<file path="src/rtl/fd_pkg.sv">
// Shared types and field-layout helpers for the fetch/decode front end.
// Bit offsets depend on the register index width, so they are exposed as functions of it.
package fd_pkg;

  typedef enum logic [1:0] {
    FETCH = 2'd0,
    ISSUE = 2'd1,
    HALT  = 2'd2
  } fd_state_e;

  localparam int NUM_FLAGS = 8;
  localparam int FLAG_LSB  = 0;
  localparam int DEST_LSB  = 8;

  function automatic int src1_lsb(input int reg_aw);
    return DEST_LSB + reg_aw;
  endfunction

  function automatic int src2_lsb(input int reg_aw);
    return DEST_LSB + 2 * reg_aw;
  endfunction

  function automatic int br_bit(input int reg_aw);
    return DEST_LSB + 3 * reg_aw;
  endfunction

  function automatic int halt_bit(input int reg_aw);
    return DEST_LSB + 3 * reg_aw + 1;
  endfunction

  function automatic int min_instr_w(input int reg_aw);
    return 10 + 3 * reg_aw;
  endfunction

  // Replicates bit w-1 of v into every bit above it.
  function automatic logic [63:0] sign_ext(input logic [63:0] v, input int w);
    logic [63:0] hi;
    hi = {64{1'b1}} << w;
    return (((v >> (w - 1)) & 64'd1) != 64'd0) ? (v | hi) : (v & ~hi);
  endfunction

endpackage

</file>
<file path="src/rtl/fd_decoder.sv">
// Purely combinational split of an instruction word into control flags,
// register indices and the branch/halt sequencing bits.
module fd_decoder
  import fd_pkg::*;
#(
  parameter int INSTR_W = 32,
  parameter int REG_AW  = 5
) (
  input  logic [INSTR_W-1:0]   instr_i,
  output logic [NUM_FLAGS-1:0] flags_o,
  output logic [REG_AW-1:0]    dest_o,
  output logic [REG_AW-1:0]    src1_o,
  output logic [REG_AW-1:0]    src2_o,
  output logic                 branch_o,
  output logic                 halt_o
);

  localparam int SRC1_LSB = src1_lsb(REG_AW);
  localparam int SRC2_LSB = src2_lsb(REG_AW);
  localparam int BR_BIT   = br_bit(REG_AW);
  localparam int HALT_BIT = halt_bit(REG_AW);

  assign flags_o  = instr_i[FLAG_LSB +: NUM_FLAGS];
  assign dest_o   = instr_i[DEST_LSB +: REG_AW];
  assign src1_o   = instr_i[SRC1_LSB +: REG_AW];
  assign src2_o   = instr_i[SRC2_LSB +: REG_AW];
  assign branch_o = instr_i[BR_BIT];
  assign halt_o   = instr_i[HALT_BIT];

  // Bits above the halt bit carry no meaning for this datapath.
  if (INSTR_W > HALT_BIT + 1) begin : g_spare
    logic unused_hi;
    assign unused_hi = ^instr_i[INSTR_W-1:HALT_BIT+1];
  end

endmodule

</file>
<file path="src/rtl/fetch_decode_unit.sv">
// Instruction-sequencing front end: owns the PC, fetches over a req/ready
// handshake, issues decoded control for one accepted cycle, supports sticky halt.
module fetch_decode_unit
  import fd_pkg::*;
#(
  parameter int              PC_W     = 32,
  parameter int              INSTR_W  = 32,
  parameter int              REG_AW   = 5,
  parameter int              TGT_W    = 5,
  parameter logic [PC_W-1:0] RESET_PC = '0
) (
  input  logic                     clk,
  input  logic                     rst_n,
  output logic [PC_W-1:0]          imem_addr,
  output logic                     imem_req,
  input  logic                     imem_ready,
  input  logic [INSTR_W-1:0]       imem_rdata,
  input  logic signed [TGT_W-1:0]  target,
  input  logic                     stall,
  output logic                     ctrl_valid,
  output logic                     alu_sum,
  output logic                     wb,
  output logic                     mem_wb,
  output logic                     imm_wb,
  output logic                     eq_in,
  output logic                     lt_in,
  output logic                     reset_st,
  output logic                     set_st,
  output logic [REG_AW-1:0]        dest,
  output logic [REG_AW-1:0]        source1,
  output logic [REG_AW-1:0]        source2,
  output logic                     halted,
  output logic [31:0]              retired
);

  if (INSTR_W < min_instr_w(REG_AW)) begin : g_instr_w_check
    $error("fetch_decode_unit: INSTR_W must be at least 10+3*REG_AW");
  end

  fd_state_e              state_q;
  logic [PC_W-1:0]        pc_q, pc_d;
  logic [31:0]            retired_q, retired_d;
  logic                   req_q;
  logic                   cv_q;
  logic                   halted_q;
  logic [NUM_FLAGS-1:0]   flags_q;
  logic [REG_AW-1:0]      dest_q, src1_q, src2_q;
  logic                   br_q, halt_q;

  logic [NUM_FLAGS-1:0]   dec_flags;
  logic [REG_AW-1:0]      dec_dest, dec_src1, dec_src2;
  logic                   dec_br, dec_halt;

  fd_decoder #(
    .INSTR_W (INSTR_W),
    .REG_AW  (REG_AW)
  ) u_dec (
    .instr_i  (imem_rdata),
    .flags_o  (dec_flags),
    .dest_o   (dec_dest),
    .src1_o   (dec_src1),
    .src2_o   (dec_src2),
    .branch_o (dec_br),
    .halt_o   (dec_halt)
  );

  // PC arithmetic wraps modulo 2^PC_W; a zero offset is a legal self-loop.
  always_comb begin
    pc_d = pc_q + PC_W'(1);
    if (br_q) begin
      pc_d = pc_q + PC_W'(sign_ext(64'($unsigned(target)), TGT_W));
    end
  end

  assign retired_d = (retired_q == 32'hFFFF_FFFF) ? retired_q : retired_q + 32'd1;

  // The instruction is held in decoded form; clearing it outside ISSUE keeps
  // the control outputs at zero without extra gating.
  always_ff @(posedge clk or negedge rst_n) begin
    if (!rst_n) begin
      state_q   <= FETCH;
      pc_q      <= RESET_PC;
      retired_q <= '0;
      req_q     <= 1'b0;
      cv_q      <= 1'b0;
      halted_q  <= 1'b0;
      flags_q   <= '0;
      dest_q    <= '0;
      src1_q    <= '0;
      src2_q    <= '0;
      br_q      <= 1'b0;
      halt_q    <= 1'b0;
    end else begin
      case (state_q)
        FETCH: begin
          req_q <= 1'b1;
          if (req_q && imem_ready) begin
            state_q <= ISSUE;
            req_q   <= 1'b0;
            cv_q    <= 1'b1;
            flags_q <= dec_flags;
            dest_q  <= dec_dest;
            src1_q  <= dec_src1;
            src2_q  <= dec_src2;
            br_q    <= dec_br;
            halt_q  <= dec_halt;
          end
        end
        ISSUE: begin
          if (!stall) begin
            retired_q <= retired_d;
            pc_q      <= pc_d;
            cv_q      <= 1'b0;
            flags_q   <= '0;
            dest_q    <= '0;
            src1_q    <= '0;
            src2_q    <= '0;
            br_q      <= 1'b0;
            halt_q    <= 1'b0;
            if (halt_q) begin
              state_q  <= HALT;
              halted_q <= 1'b1;
            end else begin
              state_q <= FETCH;
              req_q   <= 1'b1;
            end
          end
        end
        HALT: begin
          state_q <= HALT;
        end
        default: begin
          state_q <= FETCH;
          req_q   <= 1'b0;
          cv_q    <= 1'b0;
        end
      endcase
    end
  end

  assign imem_addr  = pc_q;
  assign imem_req   = req_q;
  assign ctrl_valid = cv_q;
  assign halted     = halted_q;
  assign retired    = retired_q;
  assign alu_sum    = flags_q[0];
  assign wb         = flags_q[1];
  assign mem_wb     = flags_q[2];
  assign imm_wb     = flags_q[3];
  assign eq_in      = flags_q[4];
  assign lt_in      = flags_q[5];
  assign reset_st   = flags_q[6];
  assign set_st     = flags_q[7];
  assign dest       = dest_q;
  assign source1    = src1_q;
  assign source2    = src2_q;

endmodule

</file>
<file path="config.mk">
export PLATFORM = asap7
export DESIGN_NAME = fetch_decode_unit
export DESIGN_NICKNAME = d
export VERILOG_FILES = /design/src/rtl/fd_pkg.sv /design/src/rtl/fd_decoder.sv /design/src/rtl/fetch_decode_unit.sv
export SDC_FILE = /design/constraint.sdc
export NUM_CORES = 1
export LEC_CHECK = 0
export ABC_AREA = 1
export BUFFER_PORTS_ARGS = -buffer_cell BUFx2_ASAP7_75t_R
export CORE_ASPECT_RATIO = 0.8
export CORE_MARGIN = 0.75
export CORE_UTILIZATION = 49
export CORNER = BC
export CTS_CLUSTER_DIAMETER = 40
export DETAILED_ROUTE_END_ITERATION = 10
export MAX_ROUTING_LAYER = M5
export PLACE_DENSITY = 0.74
export SLEW_MARGIN = 25
export SYNTH_ARGS = -nofsm -noshare
export SYNTH_HDL_FRONTEND = slang
export SYNTH_HIERARCHICAL = 1
export SYNTH_MINIMUM_KEEP_SIZE = 0
export SYNTH_SLANG_ARGS = --single-unit
</file>
<file path="constraint.sdc">
# times in ps, capacitances in fF
create_clock -name clk -period 250 [get_ports clk]
set_input_delay 12.5 -clock clk [delete_from_list [all_inputs] [get_ports clk]]
set_output_delay 12.5 -clock clk [all_outputs]
set_load 2 [all_outputs]
</file>
==> qor.yml, run 1 <==
status: "finished, violations left"
violations: "hold timing, setup timing"
max_freq_mhz: 3830
synth_largest_area_cell: "DFFASRHQNx1"
synth.most_common_cell: "INVx1"
cts_buffers: 9
crit_fanout: 7
io_pins: 131
synth_commonest_cells: "INVx1, DFFASRHQNx1, NOR2x1, XOR2x2, NAND2x1"
drt-pass1-iter-count: 4
htreeDepth: 3
place_inst: 1264
ys_ff_latch: 94
start_kind: "register"
root_buffer: "BUFx4"
grt_pass1_wl_microns: 4240
synthArstFlopShare: 1.00
vdd_ir_drop_max_mv: 8.13
netlist_area_sq_um: 114
skew_ps: 4.92
syn2layout_area_growth_pct: 30.0
critical_path_required_ps: 288
yosys_warnings: 33
tns_ps: -143
ys_seq_area_frac: 0.312
worst_path_max_delay_cell: "DFFASRHQNx1"
rsz0062_at_grt: "yes"
power_density_nw_per_um2: 30800
timing.final.crit_share: 1.04
dieArea_sq_um: 282
drive_gt1_frac: 0.425
fin_nets: 1338
totalWireLength_microns: 2710
clk_pin_slew_ps: 24
clockBufferDepth: 2
top_usage_layer: "M2"
worstPathArrival_ps: 299
yosysUniqueCellTypes: 37
min_period_ps: 261
finalInstanceArea_sq_um: 149
grt_usage: 0.154
grtUsagem3: 0.240
cp_cell_sequence: "INVx5 -> NAND2x2 -> BUFx6f -> BUFx6f -> XOR2x2 -> NOR2x2 -> INVx2 -> NOR2x1 -> NAND2x1 -> NOR2x1 -> OAI21x1 -> NAND2x1 -> XOR2x1 -> OAI21x1"
max_slew_margin: 0.660
core_sq_um: 230
fin_util: 0.646
overflow: 0
clk_latency_ps: 53
hold_path_class: "input port to asynchronous set/reset pin"
start_util: 0.496
dp_hpwl_microns: 1970
fin_hold_ws_ps: -0.354
tightest_slew_ps: 109
startpoint: "br_q"
finalSetupViolCount: 23
gp_congestion: 0.607
stdcell_count: 1401
wl_per_cell_microns: 1.94
antenna_cells: 0
cp_slowest_stage_delay_ps: 55
syn_inst: 909
yosysTopAreaCellShare: 0.312
p_leak_nw: 88.4
drc: 0
timing.final.hold_violations: 1
grt_max_degree: 42
maxCapViolCount: 0
grt_pass1_vias: 8634
portBuffers: 123
use_m4: 0.0302
worstSetupPathType: "register to register"
worstSetupEndpointType: "register"
postSynthAreaPerCell_sq_um: 0.126
rows: 50
first_iter_violations: 214
netlist_top_cells_area: "DFFASRHQNx1, XOR2x2, NOR2x1"
die_h_microns: 15.2
place_area_sq_um: 135
synth-main-ff-cell: "DFFASRHQNx1"
drv_slew: 0
via_per_inst: 6.65
cts.sinks: 94
antenna_left: 0
reg2reg_from: "br_q"
globalRoutem2Util: 0.288
die_w_microns: 18.6
cts_tree: "built"
vias: 9319
setup_slack_ps: -10.8
## flip-flops by register name, indices dropped and copies added (netlist names)
signal,cells
dest,5
source1,5
retired,32
br_q,1
ctrl_valid,1
imem_addr,32
source2,5
imem_req,1
halt_q,1
state_q,2
halted,1
flags_q,8
## cell usage in the layout (no fill, tap or decap), drive strengths merged, types with 2 or more instances in the layout
cell	n
CKINVDC	4
BUF	346
AOI21	51
OA22	2
OA21	18
NOR3	7
INV	170
NAND3	10
AND3	29
OR4	3
AO32	25
TIEHI	94
NOR2	103
OAI21	59
AND4	3
XOR2	83
AO21	74
NAND2	98
AND2	22
DFFASRHQN	94
## layout make-up
| cell class | instances | area [sq um] |
|---|---|---|
| inverter | 168 | 7.65 |
| clock inverter | 6 | 1.57 |
| timing repair buffer | 336 | 27.3 |
| sequential | 94 | 35.6 |
| tap | 100 | 2.92 |
| tie | 94 | 4.11 |
| clock buffer | 10 | 1.15 |
| multi-input combinational | 593 | 68.3 |
| fill | 1194 | 81.7 |
## critical path: cells and delay by family (launching register included)
kind            cells  cell delay [ps]
buf+inv             4               56
xor+xnor            2               47
simple gates        6               69
flops               1               55
compound gates      2               17
## power breakdown
part           leakage [nW]  total, mW  switching, mW  internal [mW]
combinational          76.3       3.25           1.71           1.54
sequential             10.5      0.941          0.174          0.767
clock                  1.56      0.388          0.246          0.142
## stage by stage
stage	setup slack (ps)	hold WS [ps]	total power [mW]
after floorplan	-5.27	-4.40	3.17
after global placement	-7.94	28.5	3.84
after detailed placement	-10.9	28.8	3.86
after CTS	-9.55	3.56	4.47
after global routing	-18.5	2.31	4.73
final	-10.8	-0.354	4.58
## final timing paths
path	end	slack (ps)	cells after the start
worst min-delay path	imem_addr[24]	-0.4	4
min in group clk	flags_q[0]	6	5
max in group asynchronous	imem_addr[28]	210	4
worst max register to register	imem_addr[28]	-11	14
worst min register to register	retired[2]	42	1
worst max-delay path	imem_addr[28]	-11	14
## routing by layer
layer	share of wire	wire length, microns
M2	0.38	1040
M3	0.48	1310
M4	0.11	304
M5	0.020	54
M6	0	0
M7	0	0
## kinds of logic (layout without fill, tap and decap cells)
kind of cell / count (synthesis) / in the layout / share of synthesized area
other: 1 / 94 / 0.000383
XOR/XNOR: 84 / 84 / 0.119
flip-flops: 94 / 94 / 0.312
AO/OA/AOI/OAI: 231 / 231 / 0.216
AND/OR/NAND/NOR: 276 / 277 / 0.244
buffers and inverters: 222 / 520 / 0.107
adder cells (fa/ha/maj): 1 / 1 / 0.00179
## repair_timing
action	4_1_cts	5_1_grt
gates resized for setup	18	25
cloned	5	1
endpoints found under the setup margin	26	43
hold buffers	85	0
setup buffers	13	17
endpoints found under the hold margin	55	0
pin swaps	37	29
(Power assumes the default switching activity.)
==> inputs of run 2 (changes only) <==
--- a/config.mk
+++ b/config.mk
@@ -5,7 +5,7 @@
 export SDC_FILE = /design/constraint.sdc
 export NUM_CORES = 1
 export LEC_CHECK = 0
-export ABC_AREA = 1
+export ABC_AREA = 0
 export BUFFER_PORTS_ARGS = -buffer_cell BUFx2_ASAP7_75t_R
 export CORE_ASPECT_RATIO = 0.8
 export CORE_MARGIN = 0.75
@@ -13,8 +13,9 @@
 export CORNER = BC
 export CTS_CLUSTER_DIAMETER = 40
 export DETAILED_ROUTE_END_ITERATION = 10
+export HOLD_SLACK_MARGIN = 3.0
 export MAX_ROUTING_LAYER = M5
-export PLACE_DENSITY = 0.74
+export PLACE_DENSITY = 0.75
 export SLEW_MARGIN = 25
 export SYNTH_ARGS = -nofsm -noshare
 export SYNTH_HDL_FRONTEND = slang
==> run 2 against run 1 <==
  * The flow finishes with violations (setup timing)
  * Combinational power fell by 29%
  * Die area is 13% lower
  * Largest power group unchanged
  * Routed wire length fell by 10%
==> qor.yml, run 2 <==
status: "finished, violations left"
violations: "setup timing"
grt_pass1_wl_microns: 3830
syn_inst: 730
gp_congestion: 0.635
drc: 0
hold_path_class: "input port to register"
core_sq_um: 196
clk_pin_slew_ps: 25
postSynthAreaPerCell_sq_um: 0.134
worstHoldStart: "imem_rdata[22]"
synth_comb_area_leader: "compound AO/OA/AOI/OAI gates"
portBuffers: 123
synth_compound_area_frac: 0.217
rsz0062_at_grt: "yes"
cts.sinks: 94
ys_seq_area_frac: 0.363
tightest_slew_ps: 137
start_util: 0.501
design_power_total_mw: 3.65
finalInstanceArea_sq_um: 129
routed-wl-m4_microns: 368
wl_m2_microns: 865
synth_commonest_cells: "INVx1, DFFASRHQNx1, XNOR2x2, BUFx2, AND2x2"
netlist_top_cells_area: "DFFASRHQNx1, XNOR2x2, INVx1"
top_layer: "M5"
max_slew_margin: 0.573
yosys_warnings: 33
worstPathArrival_ps: 332
worstSetupPathType: "register to register"
antenna_cells: 0
ys_ff_latch: 94
synthArstFlopShare: 1.00
cp_cell_sequence: "BUFx6f -> INVx6 -> NAND2x2 -> FAx1 -> OR2x2 -> OA211x2 -> AO21x2 -> AOI22x1 -> AND2x2 -> XNOR2x2 -> AND2x2 -> XNOR2x2"
fin_util: 0.660
grt_max_degree: 38
start_kind: "register"
cp_slowest_stage_delay_ps: 53
startpoint: "br_q"
timing.final.hold_violations: 0
vdd_ir_drop_max_mv: 10.9
antenna_left: 0
totalWireLength_microns: 2440
overflow: 0
netlist_area_sq_um: 98.1
timing.final.crit_share: 1.17
skew_ps: 4.87
root_buffer: "BUFx4"
dieArea_sq_um: 245
routed-wl-m3_microns: 1130
maxCapViolCount: 0
clk_latency_ps: 52
fin_nets: 1145
yosysTopAreaCellShare: 0.363
final_common_cell: "BUFx2"
dp_hpwl_microns: 1760
yosys.area_share.simple: 0.207
synthXorXnorAreaFrac: 0.101
finalSetupViolCount: 29
cts_buffers: 9
grt_usage: 0.159
via_per_inst: 6.97
reg2reg_from: "br_q"
syn2layout_area_growth_pct: 31.8
vias: 8359
p_leak_nw: 74.6
rows: 46
wl_per_cell_microns: 2.03
worst_path_max_delay_cell: "DFFASRHQNx1"
max_freq_mhz: 3410
min_period_ps: 293
worstSetupEndpointType: "register"
final_cell_mix: "BUFx2, BUFx3, INVx1"
yosysUniqueCellTypes: 42
place_area_sq_um: 120
drive_gt1_frac: 0.482
drt-pass1-iter-count: 4
setup_slack_ps: -43.5
crit_fanout: 5
die_w_microns: 17.3
first_iter_violations: 160
power_density_nw_per_um2: 28200
die_h_microns: 14.2
io_pins: 131
cts_tree: "built"
htreeDepth: 3
critical_path_required_ps: 289
synth_largest_area_cell: "DFFASRHQNx1"
synth-main-ff-cell: "DFFASRHQNx1"
drv_slew: 0
clockBufferDepth: 2
grt_pass1_vias: 7922
synth_adder_area_share: 0.00208
synth.most_common_cell: "INVx1"
## run 2: where the power goes
| part | total (mW) | switching (mW) | leakage [nW] | internal [mW] |
|---|---|---|---|---|
| registers | 0.984 | 0.176 | 11.0 | 0.808 |
| logic | 2.30 | 1.13 | 62.2 | 1.18 |
| clock network | 0.364 | 0.234 | 1.45 | 0.130 |
| total | 3.65 | 1.54 | 74.6 | 2.12 |
## run 2: layout make-up
| type | count | area, sq um |
|---|---|---|
| tie | 94 | 4.11 |
| clock inverter | 6 | 1.53 |
| inverter | 110 | 4.96 |
| tap | 92 | 2.68 |
| fill | 934 | 66.6 |
| sequential | 94 | 35.6 |
| timing repair buffer | 340 | 27.4 |
| clock buffer | 10 | 1.09 |
| multi-input combinational | 454 | 51.8 |
## run 2: critical path: cells and delay by family (launching register included)
| kind | cells | cell delay, ps |
|---|---|---|
| AOI/OAI and AO/OA | 3 | 72 |
| xor gates and xnor gates | 2 | 44 |
| adders and majority gates | 1 | 22 |
| buffers and inverters | 2 | 23 |
| DFF | 1 | 53 |
| and+or+nand+nor | 4 | 65 |
## run 2: logic make-up (layout without fill, tap and decap cells)
family                     Yosys count  in the layout
xor gates and xnor gates            61             61
adders and majority gates            1              1
other                                1             94
and+or+nand+nor                    215            215
AOI/OAI and AO/OA                  177            177
DFF                                 94             94
buffers and inverters              181            466
## run 2: metal layers
metal / up-vias / global-route usage
M2: 4405 / 0.286
M7: - / -
M5: 0 / 0.0265
M3: 756 / 0.238
M6: 0 / -
M1: 3108 / -
M4: 90 / 0.0473
## run 2: worst paths after layout
path	end	slack, ps	depth (start not counted)
max	imem_addr[10]	-43	12
min	source2[4]	6	5
max reg2reg	imem_addr[10]	-43	12
min reg2reg	retired[30]	47	2
max in group asynchronous	imem_addr[26]	180	5
min in group asynchronous	retired[12]	10	5
## run 2: stage by stage
stage / cells / TNS, ps / setup slack [ps] / hold slack, ps
2_1_floorplan: 823 / -654 / -62.0 / -4.40
3_3_place_gp: 1091 / -817 / -39.3 / 27.8
3_5_place_dp: 1091 / -882 / -42.1 / 27.9
4_1_cts: 1193 / -912 / -40.8 / 5.41
5_1_grt: 1200 / -1162 / -49.7 / 5.26
6_report: 1200 / -955 / -43.5 / 6.49
## run 2: what timing repair did
| item | CTS | global route |
|---|---|---|
| endpoints found under the hold margin | 65 | 0 |
| gates resized for setup | 2 | 4 |
| hold buffers | 83 | 0 |
| pin swaps | 7 | 21 |
| setup buffers | 3 | 7 |
| setup endpoints to repair | 30 | 34 |
==> inputs of run 3 (changes only) <==
--- a/config.mk
+++ b/config.mk
@@ -9,13 +9,14 @@
 export BUFFER_PORTS_ARGS = -buffer_cell BUFx2_ASAP7_75t_R
 export CORE_ASPECT_RATIO = 0.8
 export CORE_MARGIN = 0.75
-export CORE_UTILIZATION = 49
+export CORE_UTILIZATION = 52
 export CORNER = BC
 export CTS_CLUSTER_DIAMETER = 40
 export DETAILED_ROUTE_END_ITERATION = 10
+export GPL_TIMING_DRIVEN = 0
 export HOLD_SLACK_MARGIN = 3.0
 export MAX_ROUTING_LAYER = M5
-export PLACE_DENSITY = 0.75
+export PLACE_DENSITY = 0.79
 export SLEW_MARGIN = 25
 export SYNTH_ARGS = -nofsm -noshare
 export SYNTH_HDL_FRONTEND = slang
==> run 3 against run 2 <==
  * The run still ends with setup timing unresolved
  * Critical path type unchanged
  * Final cell count shrank 3.0%
  * Sequential power shrank 4.1%
  * Core utilization grew 2.4 points
  * Global-route usage grew 0.83 points
  * Combinational power is essentially flat
  * Hold slack gained 1.2 ps
  * Via count grew 0.37%
==> qor.yml, run 3 (synthesis results as in run 2) <==
vdd_ir_drop_max_mv: 8.67
io_pins: 131
maxCapViolCount: 0
first_iter_violations: 207
place_area_sq_um: 112
grt_pass1_vias: 7603
worstHoldStart: "imem_rdata[19]"
worstPathArrival_ps: 358
grt_max_degree: 95
tightest_slew_ps: 66.1
drc: 0
comb_power_share: 0.638
clockPowerShare: 0.101
dp_slack_ps: -83.6
grt_pass1_wl_microns: 3820
drt-pass1-iter-count: 6
finalInstanceArea_sq_um: 128
design_power_total_mw: 3.63
tns_ps: -1042
fin_nets: 1111
drv_slew: 0
finalSetupViolCount: 30
reg2reg_to: "imem_addr[10]"
switching_share: 0.424
clk_pin_slew_ps: 26
max_slew_margin: 0.793
overflow: 0
timing.final.crit_share: 1.28
gp_congestion: 0.673
status: "finished, violations left"
skew_ps: 5.11
portBuffers: 98
die_h_microns: 13.8
internal_power_mw: 2.09
wl_per_cell_microns: 2.13
place_inst: 1011
cts_buffers: 9
antenna_cells: 0
violations: "setup timing"
clk_latency_ps: 52
reg2reg_from: "br_q"
die_w_microns: 16.9
start_util: 0.526
via_per_inst: 7.21
setup_slack_ps: -70.0
core_sq_um: 186
p_switching_mw: 1.54
stdcell_count: 1164
rsz0062_at_grt: "yes"
hold_depth: 5
whs_endpoint: "source2[1]"
antenna_left: 0
cp_slowest_stage_delay_ps: 45
totalWireLength_microns: 2480
worstSetupEndpointType: "register"
crit_fanout: 5
min_period_ps: 320
fin_util: 0.684
timing.final.hold_violations: 0
reg2regPathDepth: 14
vias: 8390
cp_cell_sequence: "BUFx6f -> INVx6 -> BUFx12f -> BUFx12f -> NAND2x2 -> FAx1 -> AO21x1 -> AO32x1 -> AO21x2 -> AOI22x1 -> AND2x4 -> XNOR2x2 -> AND2x2 -> XNOR2x2"
dp_hpwl_microns: 1680
power_density_nw_per_um2: 28400
cts_tree: "built"
final_common_cell: "BUFx2"
hold_path_class: "input port to register"
htreeDepth: 3
r2r_slack_ps: -70
p_leak_nw: 73.3
syn2layout_area_growth_pct: 30.0
worst_path_max_delay_cell: "DFFASRHQNx1"
final_cell_mix: "BUFx2, INVx1, DFFASRHQNx1, TIEHIx1, BUFx3"
clockBufferDepth: 2
max_freq_mhz: 3130
rows: 45
drive_gt1_frac: 0.467
worstSetupPathType: "register to register"
fin_hold_ws_ps: 7.66
start_kind: "register"
grt_usage: 0.167
root_buffer: "BUFx4"
critical_path_required_ps: 288
power_frac_seq: 0.260
dieArea_sq_um: 232
cts.sinks: 94
run 3: power groups by stage:
stage | combinational (mW) | clock (mW) | sequential (mW)
2_1_floorplan | 1.57 | 0 | 0.948
3_3_place_gp | 1.95 | 0 | 0.966
3_5_place_dp | 1.96 | 0 | 0.969
4_1_cts | 2.19 | 0.368 | 0.942
5_1_grt | 2.39 | 0.384 | 0.955
6_report | 2.31 | 0.367 | 0.944
run 3: final cells by class:
type / instances / area (sq um)
sequential: 94 / 35.6
clock inverter: 6 / 1.28
clock buffer: 10 / 1.15
multi-input combinational: 454 / 52.1
buffer: 70 / 6.79
tie: 94 / 4.11
tap: 90 / 2.62
timing repair buffer: 236 / 18.9
inverter: 110 / 4.96
fill: 986 / 58.8
run 3: timing repair:
item	4_1_cts	5_1_grt
setup endpoints to repair	36	39
hold buffers	80	4
hold endpoints to repair	36	51
setup buffers	33	16
pin swaps	29	39
resized for setup	18	15
cloned	1	2
run 3: critical path: cells and delay by family (launching register included):
kind | cells | cell delay (ps)
AO/OA/AOI/OAI | 4 | 99
XOR/XNOR | 2 | 44
adder cells (fa/ha/maj) | 1 | 27
buffers and inverters | 4 | 44
flip-flops | 1 | 45
AND/OR/NAND/NOR | 3 | 44
run 3: layer usage:
metal	vias to the layer above	global-route usage	wire length, microns
M1	3042	-	-
M2	4472	0.303	861
M3	773	0.250	1190
M4	103	0.0439	356
M5	0	0.0335	80
M6	0	-	0
M7	-	-	0
run 3: how the worst max path moves through the flow:
| stage | to | startpoint | slack, ps |
|---|---|---|---|
| floorplan | imem_addr[10] | br_q | -62 |
| global placement | imem_addr[10] | br_q | -81 |
| detailed placement | imem_addr[10] | br_q | -84 |
| CTS | imem_addr[10] | br_q | -68 |
| global route | imem_addr[10] | br_q | -76 |
| finish | imem_addr[10] | br_q | -70 |
